**src/rtl/mem_arbiter.sv**
```systemverilog
// Fetch/data arbiter and sequencer onto the single MemControl Valid/Ready port.
// One transaction is in flight at a time; every output comes straight from a register.
module mem_arbiter #(
    parameter int DWIDTH    = 32,
    parameter int AWIDTH    = 8,
    parameter int PRIO_DATA = 1,
    parameter int TIMEOUT   = 64
) (
    input  logic              clk,
    input  logic              reset,
    input  logic              f_req,
    input  logic [AWIDTH-1:0] f_addr,
    output logic              f_done,
    input  logic              d_req,
    input  logic              d_rw,
    input  logic [AWIDTH-1:0] d_addr,
    input  logic [DWIDTH-1:0] d_wdata,
    output logic              d_done,
    output logic [DWIDTH-1:0] rdata,
    output logic              err,
    output logic              timeout_seen,
    output logic [AWIDTH-1:0] mc_addr,
    output logic              mc_rw,
    output logic              mc_valid,
    output logic [DWIDTH-1:0] mc_wdata,
    input  logic [DWIDTH-1:0] mc_rdata,
    input  logic              mc_ready
);

    typedef enum logic [1:0] {
        S_IDLE,
        S_ISSUE,
        S_WAIT,
        S_DONE
    } state_t;

    localparam logic       OWN_F    = 1'b0;
    localparam logic       OWN_D    = 1'b1;
    localparam logic [7:0] CNT_LAST = 8'(TIMEOUT - 1);

    state_t              state_q, state_d;
    logic                owner_q, owner_d;
    logic                last_grant_q, last_grant_d;
    logic [7:0]          cnt_q, cnt_d;
    logic                f_done_q, f_done_d;
    logic                d_done_q, d_done_d;
    logic                err_q, err_d;
    logic                tseen_q, tseen_d;
    logic [AWIDTH-1:0]   mc_addr_q, mc_addr_d;
    logic                mc_rw_q, mc_rw_d;
    logic                mc_valid_q, mc_valid_d;
    logic [DWIDTH-1:0]   mc_wdata_q, mc_wdata_d;
    logic [DWIDTH-1:0]   rdata_q, rdata_d;
    logic                pick_data;

    // D wins when it is alone, when it has fixed priority, or when F was served last.
    assign pick_data = d_req && (!f_req || (PRIO_DATA != 0) || (last_grant_q == OWN_F));

    always_comb begin
        state_d      = state_q;
        owner_d      = owner_q;
        last_grant_d = last_grant_q;
        cnt_d        = cnt_q;
        f_done_d     = 1'b0;
        d_done_d     = 1'b0;
        err_d        = 1'b0;
        tseen_d      = tseen_q;
        mc_addr_d    = mc_addr_q;
        mc_rw_d      = mc_rw_q;
        mc_valid_d   = 1'b0;
        mc_wdata_d   = mc_wdata_q;
        rdata_d      = rdata_q;

        case (state_q)
            S_IDLE: begin
                if (f_req || d_req) begin
                    owner_d      = pick_data ? OWN_D : OWN_F;
                    last_grant_d = pick_data ? OWN_D : OWN_F;
                    mc_addr_d    = pick_data ? d_addr : f_addr;
                    mc_rw_d      = pick_data ? d_rw : 1'b1;
                    if (pick_data && !d_rw) begin
                        mc_wdata_d = d_wdata;
                    end
                    mc_valid_d   = 1'b1;
                    state_d      = S_ISSUE;
                end else begin
                    mc_rw_d = 1'b1;
                end
            end

            S_ISSUE: begin
                cnt_d   = '0;
                state_d = S_WAIT;
            end

            S_WAIT: begin
                // A Ready on the last permitted cycle still completes normally.
                if (mc_ready) begin
                    if (mc_rw_q) begin
                        rdata_d = mc_rdata;
                    end
                    f_done_d = (owner_q == OWN_F);
                    d_done_d = (owner_q == OWN_D);
                    state_d  = S_DONE;
                end else if (cnt_q == CNT_LAST) begin
                    f_done_d = (owner_q == OWN_F);
                    d_done_d = (owner_q == OWN_D);
                    err_d    = 1'b1;
                    tseen_d  = 1'b1;
                    state_d  = S_DONE;
                end else begin
                    cnt_d = cnt_q + 8'd1;
                end
            end

            S_DONE: begin
                mc_rw_d = 1'b1;
                state_d = S_IDLE;
            end

            default: begin
                state_d = S_IDLE;
            end
        endcase
    end

    always_ff @(posedge clk or negedge reset) begin
        if (!reset) begin
            state_q      <= S_IDLE;
            owner_q      <= OWN_F;
            last_grant_q <= OWN_D;
            cnt_q        <= '0;
            f_done_q     <= 1'b0;
            d_done_q     <= 1'b0;
            err_q        <= 1'b0;
            tseen_q      <= 1'b0;
            mc_addr_q    <= '0;
            mc_rw_q      <= 1'b1;
            mc_valid_q   <= 1'b0;
            mc_wdata_q   <= '0;
            rdata_q      <= '0;
        end else begin
            state_q      <= state_d;
            owner_q      <= owner_d;
            last_grant_q <= last_grant_d;
            cnt_q        <= cnt_d;
            f_done_q     <= f_done_d;
            d_done_q     <= d_done_d;
            err_q        <= err_d;
            tseen_q      <= tseen_d;
            mc_addr_q    <= mc_addr_d;
            mc_rw_q      <= mc_rw_d;
            mc_valid_q   <= mc_valid_d;
            mc_wdata_q   <= mc_wdata_d;
            rdata_q      <= rdata_d;
        end
    end

    assign f_done       = f_done_q;
    assign d_done       = d_done_q;
    assign err          = err_q;
    assign timeout_seen = tseen_q;
    assign rdata        = rdata_q;
    assign mc_addr      = mc_addr_q;
    assign mc_rw        = mc_rw_q;
    assign mc_valid     = mc_valid_q;
    assign mc_wdata     = mc_wdata_q;

endmodule
```
**config.mk**
```make
export PLATFORM = ihp-sg13g2
export DESIGN_NAME = mem_arbiter
export DESIGN_NICKNAME = d
export VERILOG_FILES = /design/src/rtl/mem_arbiter.sv
export SDC_FILE = /design/constraint.sdc
export NUM_CORES = 1
export LEC_CHECK = 0
export ABC_AREA = 1
export BUFFER_PORTS_ARGS = -buffer_cell sg13g2_buf_2
export CAP_MARGIN = 20
export CORE_MARGIN = 25
export CORE_UTILIZATION = 45
export DETAILED_ROUTE_END_ITERATION = 6
export GPL_TIMING_DRIVEN = 0
export MAX_ROUTING_LAYER = Metal4
export PLACE_DENSITY = 0.83
export SETUP_SLACK_MARGIN = 0.1
export SYNTH_ARGS = -nofsm -noshare
export SYNTH_HDL_FRONTEND = slang
export SYNTH_SLANG_ARGS = --single-unit
```
**constraint.sdc**
```tcl
create_clock -name clk -period 1.3 [get_ports clk]
set_clock_uncertainty 0.1 [all_clocks]
set_input_delay 0.195 -clock clk [delete_from_list [all_inputs] [get_ports clk]]
set_output_delay 0.195 -clock clk [all_outputs]
set_load 0.005 [all_outputs]
```
### Yosys cells after proc, flatten, opt, wreduce, memory -nomap -nowiden

Index checks and enable logic that the tools add are counted.

* bits in registers: 89
* input port bits: 86
* output and inout bits: 78
* word-level logic and storage cells: 58

* $add $sub $neg: 1
* eq/ne operators: 8
* muxes and demuxes: 23
* bitwise logic cells: 2
* reduce and logical (&&, ||, !) cells: 12

Operators by type and width (number)
* 2-to-1 mux 8 bit: 3
* case mux 8 bit (2 select lines): 1
* 2-to-1 mux 1 bit: 14
* AND reduction 3 bit: 4
* adder 8 x 1 -> 8 bit, second input constant: 1
* equality test 8 x 6 -> 1 bit, second input constant: 1
* case mux 2 bit (4 select lines): 1
* 2-to-1 mux 2 bit: 3
* != test 2 bit, second input constant: 3
* equality test 2 bit, second input constant: 2
* AND reduction 2 bit: 2
* nonzero test 2 bit: 2
* != test 3 bit, second input constant: 1
* equality test 2 x 1 -> 1 bit, second input constant: 1
* logical NOT 2 bit: 1
* inverter 1 bit: 2
* case mux 1 bit (2 select lines): 1
* logical AND 1 bit: 1
* logical NOT 1 bit: 1
* logical OR 1 bit: 1

### Depth between registers and ports, before layout

Gate-level depths: netlist of run 1.

* depth in word-level cells: 4
* mapped depth: 8
* mapped depth without buffers: 8

### Worst setup path after synthesis of run 1

OpenSTA, ideal clock, no wires.

* path kind: register -> register
* from: register cnt_q[0]
* to: register cnt_q[1]
* setup time: 0.119 ns
* arrival: 0.800 ns
* data required time: 1.081 ns
* setup slack: 0.281 ns
* stages on the path, launching flop included: 8
* buffers on the path: 0
* clock period less this slack: 1.019 ns
* path through: dfrbpq_1 nand2_2 nor3_2 nand4_1 nand2_2 nand2_2 nand2_1 nand2_1

* word-level cells in the longest chain between the ends: 4
* elaborated cells on any way between the ends: 7
* classes of those cells: add/sub: 1; eq/ne: 2; mux: 3; reduce/logical: 1

Ends and longest elaborated chain
* start: declaration: RTL line 44 `logic [7:0] cnt_q, cnt_d;`
* start signal: assignment: RTL line 146 `cnt_q <= cnt_d;`
* adder 8 x 1 -> 8 bit: RTL line 112 `cnt_d = cnt_q + 8'd1;`
* 2-to-1 mux 8 bit: RTL line 105 `end else if (cnt_q == CNT_LAST) begin`
* 2-to-1 mux 8 bit: RTL line 98 `if (mc_ready) begin`
* case mux 8 bit (2 select lines): RTL line 74 `case (state_q)`

Several ways; a longest one is shown, not always the timed one. The select of a mux whose other input is x is not followed.
A chain may end at the register's enable or synchronous reset.

### Worst setup path after layout of run 1

Ends and elaborated chain as after synthesis.

==> summary.txt, run 1 <==
Timing
  • Post-route clock period utilization: 0.883
  • Pins Over Slew Limit: 0
  • Measured slew at the worst slew-check pin: 0.242 ns
  • Worst relative slew slack: 0.904
  • RSZ-0062 raised after global routing: true
  • Fmax: 871 MHz
  • Crit path time final: 1.15 ns
  • Final setup violation count: 0
  • Max-fanout violation count: 1
  • Hold Vio Cnt, Final: 0

Detailed routing
  • Vias/cell: 5.53
  • DRT Wirelength: 18200 um
  • 1st-iter DRT viols: 171
  • Avg WL per Cell: 31.5 um
  • Metal4 wire length: 316 um
  • Metal2 wire length: 9500 um
  • Drt pass-1 iters: 4
  • Vias: 3190
  • Final ANT Viol Nets: 0
  • Remaining DRCs: 0
  • Metal3 WL: 8370 um

Job
  • Max-cap violations: 0

Finish
  • Fraction of layout cells with a size suffix above 1: 0.374
  • Area Overhead vs Synth: 53.2%
  • Filler cells: 559
  • Most frequent cells in the layout: buf_2 (166), dfrbpq_1 (85), dlygate4sd3_1 (73), mux2_1 (64), buf_1 (31)
  • Commonest non-fill, non-tap cell in the layout: buf_2
  • # diodes: 0
  • Final Net Count: 658
  • Post-Layout Cell Count: 577

Worst hold path
  • Hold Crit Start: f_addr[4]
  • Worst hold-check path type: in2reg
  • Hold Crit Endpoint: mc_addr[4]
  • Hold path depth: 4

Setup path
  • Crit Path Max Fanout: 4
  • R2R depth: 7
  • Capturing point of the worst reg2reg path: cnt_q[1]
  • FF-to-FF Start: cnt_q[0]
  • Startpoint Class: register
  • Crit Path Category: reg2reg
  • Crit path capture type: register
  • Req. time, crit path: 1.41 ns
  • R2R Setup Slk: 0.15 ns
  • Arrival time at the worst endpoint: 1.26 ns

Power and ir drop
  • P_leak: 0.356 uW
  • Tot Pwr: 10400 uW
  • Pwr per Cell Area: 1030 nW/um^2
  • Peak supply drop: 12.5 mV

Synthesis
  • Synth top area share: 0.661
  • Syn nets: 365
  • Synth Instances: 279
  • Synth top area cells: dfrbpq_1 (66%), mux2_1 (18%), o21ai_1 (2.9%)
  • Synth cell types: 19
  • Sequential fraction of the synthesis area: 0.661
  • Yosys warns: 1
  • #FFs+latches synth: 89
  • Cell area after synthesis: 6600 um^2
  • Average size of a mapped cell: 23.6 um^2
  • Most area-hungry cell type in the Yosys netlist: dfrbpq_1

GRT
  • Initial antenna violation count: 0
  • First-pass GRT wire length: 26300 um
  • Vias in the first global route: 3379
  • GRT overflow: 0
  • Gr usage total: 0.115
  • Largest net degree at the start of global routing: 17

Floorplan
  • Tap cells: 0
  • Starting Density: 0.467
  • I/O pins: 164
  • DIE WIDTH: 171 um
  • Row count: 31
  • Die area: 29300 um^2
  • Die height: 171 um
  • Core footprint: 14100 um^2

Clocking
  • CTS tree: built
  • H-Tree Depth: 4
  • Clock transition at path regs: 0.03 ns
  • Skew-Pair Late Insertion Delay: 0.33 ns
  • Clock sinks: 89
  • Clock Path Buffers: 2
  • CTS root buf: buf_4
  • Total CTS buffers: 17

Placement
  • Detailed Place HPWL: 12800 um
  • Placed cells: 466
  • Port bufs: 163
  • Routability cong.: 0.747

Status
  • Failing checks: max-fanout violations
  • Status: finished, violations left
stage by stage:
step	util	TNS, ns	hold WS [ns]	worst slack (ns)	instance area (um^2)
global route	0.715	0	0.0150	0.0569	10100
floorplan	-	0	0.132	0.281	6600
detailed placement	0.584	-2.43	0.144	-0.152	8250
CTS	0.705	0	0.00251	0.0970	9950
finish	0.715	0	0.0218	0.152	10100
global placement	0.572	-24.66	0.137	-0.304	8070
per-layer routing:
layer	vias to the layer above	track usage	share of wire
Metal5	-	-	0
Metal3	54	0.133	0.46
Metal1	1619	-	-
Metal2	1517	0.203	0.52
Metal4	0	0.00248	0.017
synthesized netlist by cell type:
library cell   n
nor3_2         1
nand3_1       12
nand2b_1       8
nor2b_1        4
inv_1         14
or2_1          2
a21oi_1        1
nand4_1        2
buf_4          7
inv_2          1
buf_1          4
nor3_1         5
dfrbpq_1      89
o21ai_1       21
nor2_2         1
nand2_2        5
nand2_1       26
mux2_1        64
nor2_1        12
how the worst max path moves through the flow:
stage / from / to / slack [ns]
2_1_floorplan: cnt_q[0] / cnt_q[1] / 0.28
3_3_place_gp: reset / rdata[21] / -0.30
3_5_place_dp: reset / rdata[26] / -0.15
4_1_cts: state_q[0] / mc_wdata[28] / 0.1
5_1_grt: cnt_q[3] / cnt_q[0] / 0.06
6_report: cnt_q[0] / cnt_q[1] / 0.15
registers in the layout, summed over array words and instances, names as in the netlist, 2 cells and up:
signal and count:
mc_wdata 32, rdata 32, mc_addr 8, cnt_q 8
state_q 2
kinds of logic after synthesis:
family / after synthesis / synth area share
multiplexers: 64 / 0.176
AND/OR/NAND/NOR: 78 / 0.100
buffers and inverters: 26 / 0.0325
flip-flops: 89 / 0.661
AO/OA/AOI/OAI: 22 / 0.0303
critical path: stages, from the launching register on:
cell      delay, ns
dfrbpq_2       0.20
nand2_2        0.06
nor3_2         0.14
nand4_1        0.18
nand2_2        0.10
buf_2          0.12
nand3_1        0.08
nand2_1        0.05
area by class of cell:
type                    instances  area, um^2  share of cell area
flip-flops and latches         89        4370               0.432
repair buffers                274        3040               0.301
multi-input cells             164        2040               0.202
clock buffers                  17         392              0.0388
plain buffers                  11         132              0.0131
inverters                      15        87.1             0.00862
clock inverters                 7        38.1             0.00377
power by group:
group / switching [uW] / internal (uW)
sequential: 425 / 5420
clock: 679 / 943
combinational: 1180 / 1710
timing repair:
action | CTS | global route
setup endpoints to repair | 62 | 64
setup buffers | 4 | 10
resized for setup | 14 | 17
pin swaps | 3 | 6
hold buffers | 73 | 0
endpoints found under the hold margin | 73 | 0
Note: power is estimated with default switching activity, not from simulation.
==> inputs of run 2 (changes only) <==
Settings changed: RECOVER_POWER set to 25.
==> summary.txt, run 2 (synthesis results as in run 1) <==
Setup path
  • R2R Setup Slk: 0.15 ns
  • Crit path capture type: register
  • FF-to-FF Start: cnt_q[0]
  • Crit Path Category: reg2reg
  • Crit Path Max Fanout: 4
  • Capturing point of the worst reg2reg path: cnt_q[1]
  • R2R depth: 7
  • Arrival time at the worst endpoint: 1.26 ns
  • Startpoint Class: register
  • Req. time, crit path: 1.41 ns

Timing
  • Worst relative slew slack: 0.904
  • RSZ-0062 raised after global routing: true
  • Final setup violation count: 0
  • Fmax: 871 MHz
  • Max-fanout violation count: 1
  • Hold Vio Cnt, Final: 0
  • Pins Over Slew Limit: 0
  • Crit path time final: 1.15 ns
  • Post-route clock period utilization: 0.883
  • Measured slew at the worst slew-check pin: 0.242 ns
  • PnR worst setup slack: 0.152 ns

Worst hold path
  • Worst hold-check path type: in2reg
  • Hold Crit Endpoint: err
  • Hold Crit Start: mc_ready
  • Hold path depth: 4

GRT
  • Initial antenna violation count: 0
  • Largest net degree at the start of global routing: 17
  • GRT overflow: 0
  • Gr usage total: 0.115
  • Vias in the first global route: 3379
  • First-pass GRT wire length: 26300 um

Placement
  • Detailed Place HPWL: 12800 um
  • Routability cong.: 0.747
  • Port bufs: 163
  • DP Area: 8250 um^2
  • Pre-CTS setup slack: -0.152 ns
  • Placed cells: 466

Finish
  • Area Overhead vs Synth: 53.1%
  • Post-Layout Cell Count: 577
  • Final Net Count: 658
  • Fraction of layout cells with a size suffix above 1: 0.371
  • # diodes: 0
  • Filler cells: 561
  • Commonest non-fill, non-tap cell in the layout: buf_2
  • Most frequent cells in the layout: buf_2 (165), dfrbpq_1 (86), dlygate4sd3_1 (73), mux2_1 (64), buf_1 (32)
  • Design Area, Final: 10100 um^2

Floorplan
  • Tap cells: 0
  • Row count: 31
  • Starting Density: 0.467
  • Die area: 29300 um^2
  • Core footprint: 14100 um^2
  • Die height: 171 um
  • DIE WIDTH: 171 um
  • I/O pins: 164

Clocking
  • Clock Path Buffers: 2
  • CTS tree: built
  • Clock transition at path regs: 0.03 ns
  • Clock sinks: 89
  • H-Tree Depth: 4
  • CTS root buf: buf_4
  • Skew-Pair Late Insertion Delay: 0.33 ns
  • Total CTS buffers: 17

Power and ir drop
  • Peak supply drop: 12.5 mV
  • Reg power frac: 0.565
  • P_leak: 0.356 uW
  • Combinational share of power: 0.278
  • Tot Pwr: 10300 uW
  • Pwr per Cell Area: 1020 nW/um^2
  • Net Sw Power: 2270 uW
  • Internal: 8070 uW
  • Sw Ratio: 0.220
  • Power share of the clock group: 0.157

Detailed routing
  • Drt pass-1 iters: 4
  • DRT Wirelength: 18200 um
  • Remaining DRCs: 0
  • Final ANT Viol Nets: 0
  • Avg WL per Cell: 31.5 um
  • Vias: 3182
  • Vias/cell: 5.51
  • 1st-iter DRT viols: 171

Job
  • Max-cap violations: 0

Status
  • Failing checks: max-fanout violations
  • Status: finished, violations left
[run 2: how the worst max path moves through the flow]
| stage | to | from |
|---|---|---|
| floorplan | cnt_q[1] | cnt_q[0] |
| global placement | rdata[21] | reset |
| detailed placement | rdata[26] | reset |
| CTS | mc_wdata[28] | state_q[0] |
| global route | cnt_q[0] | cnt_q[3] |
| finish | cnt_q[1] | cnt_q[0] |
[run 2: power by group through the flow]
| stage | Sequential [uW] | Combinational, uW | Clock [uW] |
|---|---|---|---|
| 2_1_floorplan | 5810 | 1150 | 0 |
| 3_3_place_gp | 5820 | 2440 | 0 |
| 3_5_place_dp | 5850 | 2570 | 0 |
| 4_1_cts | 5830 | 2770 | 1660 |
| 5_1_grt | 5950 | 3140 | 1760 |
| 6_report | 5840 | 2880 | 1620 |
[run 2: per-layer routing]
layer / routed length (um) / part of all wire / track usage / vias up
Metal1: - / - / - / 1622
Metal2: 9500 / 0.52 / 0.203 / 1513
Metal3: 8360 / 0.46 / 0.133 / 47
Metal4: 320 / 0.018 / 0.00248 / 0
Metal5: 0 / 0 / - / -
[run 2: final cells by class]
| cell class | count | area, um^2 | area share |
|---|---|---|---|
| Multi-Input combinational cell | 164 | 2040 | 0.202 |
| Timing Repair Buffer | 274 | 3040 | 0.301 |
| Sequential cell | 89 | 4370 | 0.432 |
| Clock inverter | 7 | 38.1 | 0.00377 |
| Inverter | 15 | 87.1 | 0.00863 |
| Buffer | 11 | 132 | 0.0131 |
| Clock buffer | 17 | 392 | 0.0388 |
[run 2: worst max-delay path: stages (launching register included)]
cell      delay [ns]
dfrbpq_2        0.20
nand2_2         0.06
nor3_2          0.14
nand4_1         0.18
nand2_2         0.10
buf_2           0.12
nand3_1         0.08
nand2_1         0.05
[run 2: per-stage QoR]
stage	util	hold slack, ns	TNS [ns]
global route	0.715	0.0150	0
finish	0.715	0.0238	0
detailed placement	0.584	0.144	-2.43
global placement	0.572	0.137	-24.66
CTS	0.705	0.00251	0
floorplan	-	0.132	0
[run 2: what timing repair did]
item	4_1_cts	5_1_grt
hold buffers	73	0
setup buffers	4	10
gates resized for setup	14	17
endpoints found under the hold margin	73	0
setup endpoints to repair	62	64
pin swaps	3	6
==> inputs of run 3 (changes only) <==
Settings changed: CTS_BUF_LIST set to sg13g2_buf_8.
==> summary.txt, run 3 (synthesis results as in run 1) <==
GRT
  • Vias in the first global route: 2942
  • First-pass GRT wire length: 21900 um
  • GRT overflow: 0
  • Largest net degree at the start of global routing: 17
  • Gr usage total: 0.0959
  • Initial antenna violation count: 0

Timing
  • Hold Vio Cnt, Final: 0
  • Max-fanout violation count: 1
  • PnR worst setup slack: 0.159 ns
  • RSZ-0062 raised after global routing: true
  • Crit path time final: 1.14 ns
  • Setup TNS: 0 ns
  • Fmax: 876 MHz
  • Worst relative slew slack: 0.907
  • Pins Over Slew Limit: 0
  • Measured slew at the worst slew-check pin: 0.234 ns
  • Post-route clock period utilization: 0.878
  • Final setup violation count: 0

Power and ir drop
  • Pwr per Cell Area: 1140 nW/um^2
  • Peak supply drop: 12.5 mV
  • P_leak: 0.394 uW
  • Tot Pwr: 10100 uW

Floorplan
  • Starting Density: 0.467
  • Tap cells: 0
  • Die height: 171 um
  • DIE WIDTH: 171 um
  • I/O pins: 164
  • Core footprint: 14100 um^2
  • Die area: 29300 um^2
  • Row count: 31

Detailed routing
  • Vias/cell: 5.40
  • Metal2 wire length: 7650 um
  • Metal4 wire length: 206 um
  • Avg WL per Cell: 30.7 um
  • DRT Wirelength: 15600 um
  • Metal3 WL: 7710 um
  • Remaining DRCs: 0
  • 1st-iter DRT viols: 134
  • Drt pass-1 iters: 4
  • Final ANT Viol Nets: 0
  • Vias: 2731

Finish
  • Most frequent cells in the layout: buf_2 (168), dfrbpq_1 (86), mux2_1 (64), buf_1 (33), nand2_1 (24)
  • Area Overhead vs Synth: 35.2%
  • Design Area, Final: 8920 um^2
  • Fraction of layout cells with a size suffix above 1: 0.427
  • # diodes: 0
  • Area of the multi-input gates: 2040 um^2
  • Final Net Count: 587
  • Register Area: 4370 um^2
  • Filler cells: 693
  • Commonest non-fill, non-tap cell in the layout: buf_2

Setup path
  • CP bufs+invs: 5
  • Worst path cell trace: buf_1 -> buf_1 -> buf_1 -> buf_1 -> buf_2
  • Slowest CP cell: buf_1
  • Crit path capture type: async pin
  • R2R Setup Slk: 0.16 ns
  • Arrival time at the worst endpoint: 1.11 ns
  • Capturing point of the worst reg2reg path: rdata[29]
  • Crit Path Category: in2async
  • Delay-heaviest family, CP: buffers and inverters
  • R2R depth: 7
  • Delay of the slowest cell on the worst path: 0.26 ns
  • Startpoint Class: primary input
  • Req. time, crit path: 1.27 ns
  • FF-to-FF Start: state_q[0]
  • Most used cell, CP: buf_1
  • Crit Path Max Fanout: 8

Clocking
  • Total CTS buffers: 17
  • Skew-Pair Late Insertion Delay: 0.22 ns
  • H-Tree Depth: 4
  • Clock transition at path regs: 0.03 ns
  • Clock Path Buffers: 2
  • CTS tree: built
  • Clock sinks: 89
  • CTS root buf: buf_8
  • Hold buffer count at cts: 0

Worst hold path
  • Hold Crit Start: d_req
  • Hold Crit Endpoint: owner_q
  • Worst hold-check path type: in2reg
  • Hold path depth: 3

Placement
  • Port bufs: 163
  • Detailed Place HPWL: 12800 um
  • DP Area: 8250 um^2
  • Pre-CTS setup slack: -0.152 ns
  • Routability cong.: 0.747

Status
  • Failing checks: max-fanout violations
  • Status: finished, violations left

Job
  • Max-cap violations: 0
run 3: changes by cell type in the layout (fill, tap and decap cells not counted):
cell           before  now
buf_4              12   10
dlygate4sd3_1      73    0
a21oi_2             0    1
buf_2             165  168
a21oi_1             1    0
buf_1              32   33
run 3: worst register-to-register path: stages, from the launching register on:
cell	delay [ns]
dfrbpq_1	0.20
buf_1	0.08
nor2_2	0.07
nand3_1	0.11
buf_2	0.13
buf_4	0.09
buf_4	0.10
mux2_1	0.15
run 3: stage by stage:
stage          hold WS, ns  utilization  cells
2_1_floorplan        0.132            -    279
3_3_place_gp         0.137        0.572    442
3_5_place_dp         0.144        0.584    466
4_1_cts             0.0463        0.621    494
5_1_grt             0.0412        0.632    506
6_report            0.0586        0.632    506
run 3: per-layer routing:
| metal | up-vias | track usage | share of wire |
|---|---|---|---|
| Metal1 | 1478 | - | - |
| Metal2 | 1220 | 0.157 | 0.49 |
| Metal3 | 33 | 0.123 | 0.50 |
| Metal4 | 0 | 0 | 0.013 |
| Metal5 | - | - | 0 |
run 3: worst max path at each step:
stage | to | cells past startpoint | slack, ns | start
2_1_floorplan | cnt_q[1] | 7 | 0.28 | cnt_q[0]
3_3_place_gp | rdata[21] | 1 | -0.30 | reset
3_5_place_dp | rdata[26] | 5 | -0.15 | reset
4_1_cts | mc_wdata[28] | 7 | 0.09 | state_q[0]
5_1_grt | rdata[30] | 7 | 0.07 | state_q[0]
6_report | err | 5 | 0.16 | reset
run 3: what timing repair did:
item	CTS	global route
gates resized for setup	15	16
endpoints found under the setup margin	70	64
setup buffers	4	12
pin swaps	3	9
hold endpoints to repair	0	0
run 3: final cells by class:
| class | count | area share |
|---|---|---|
| sequential | 89 | 0.490 |
| timing repair buffer | 203 | 0.207 |
| clock buffer | 17 | 0.0450 |
| multi-input combinational | 164 | 0.229 |
| buffer | 11 | 0.0149 |
| clock inverter | 7 | 0.00427 |
| inverter | 15 | 0.00977 |
run 3: report_power, final:
part	total (uW)	internal, uW	switching [uW]
combinational	2680	1580	1100
clock	1640	967	671
sequential	5820	5420	397
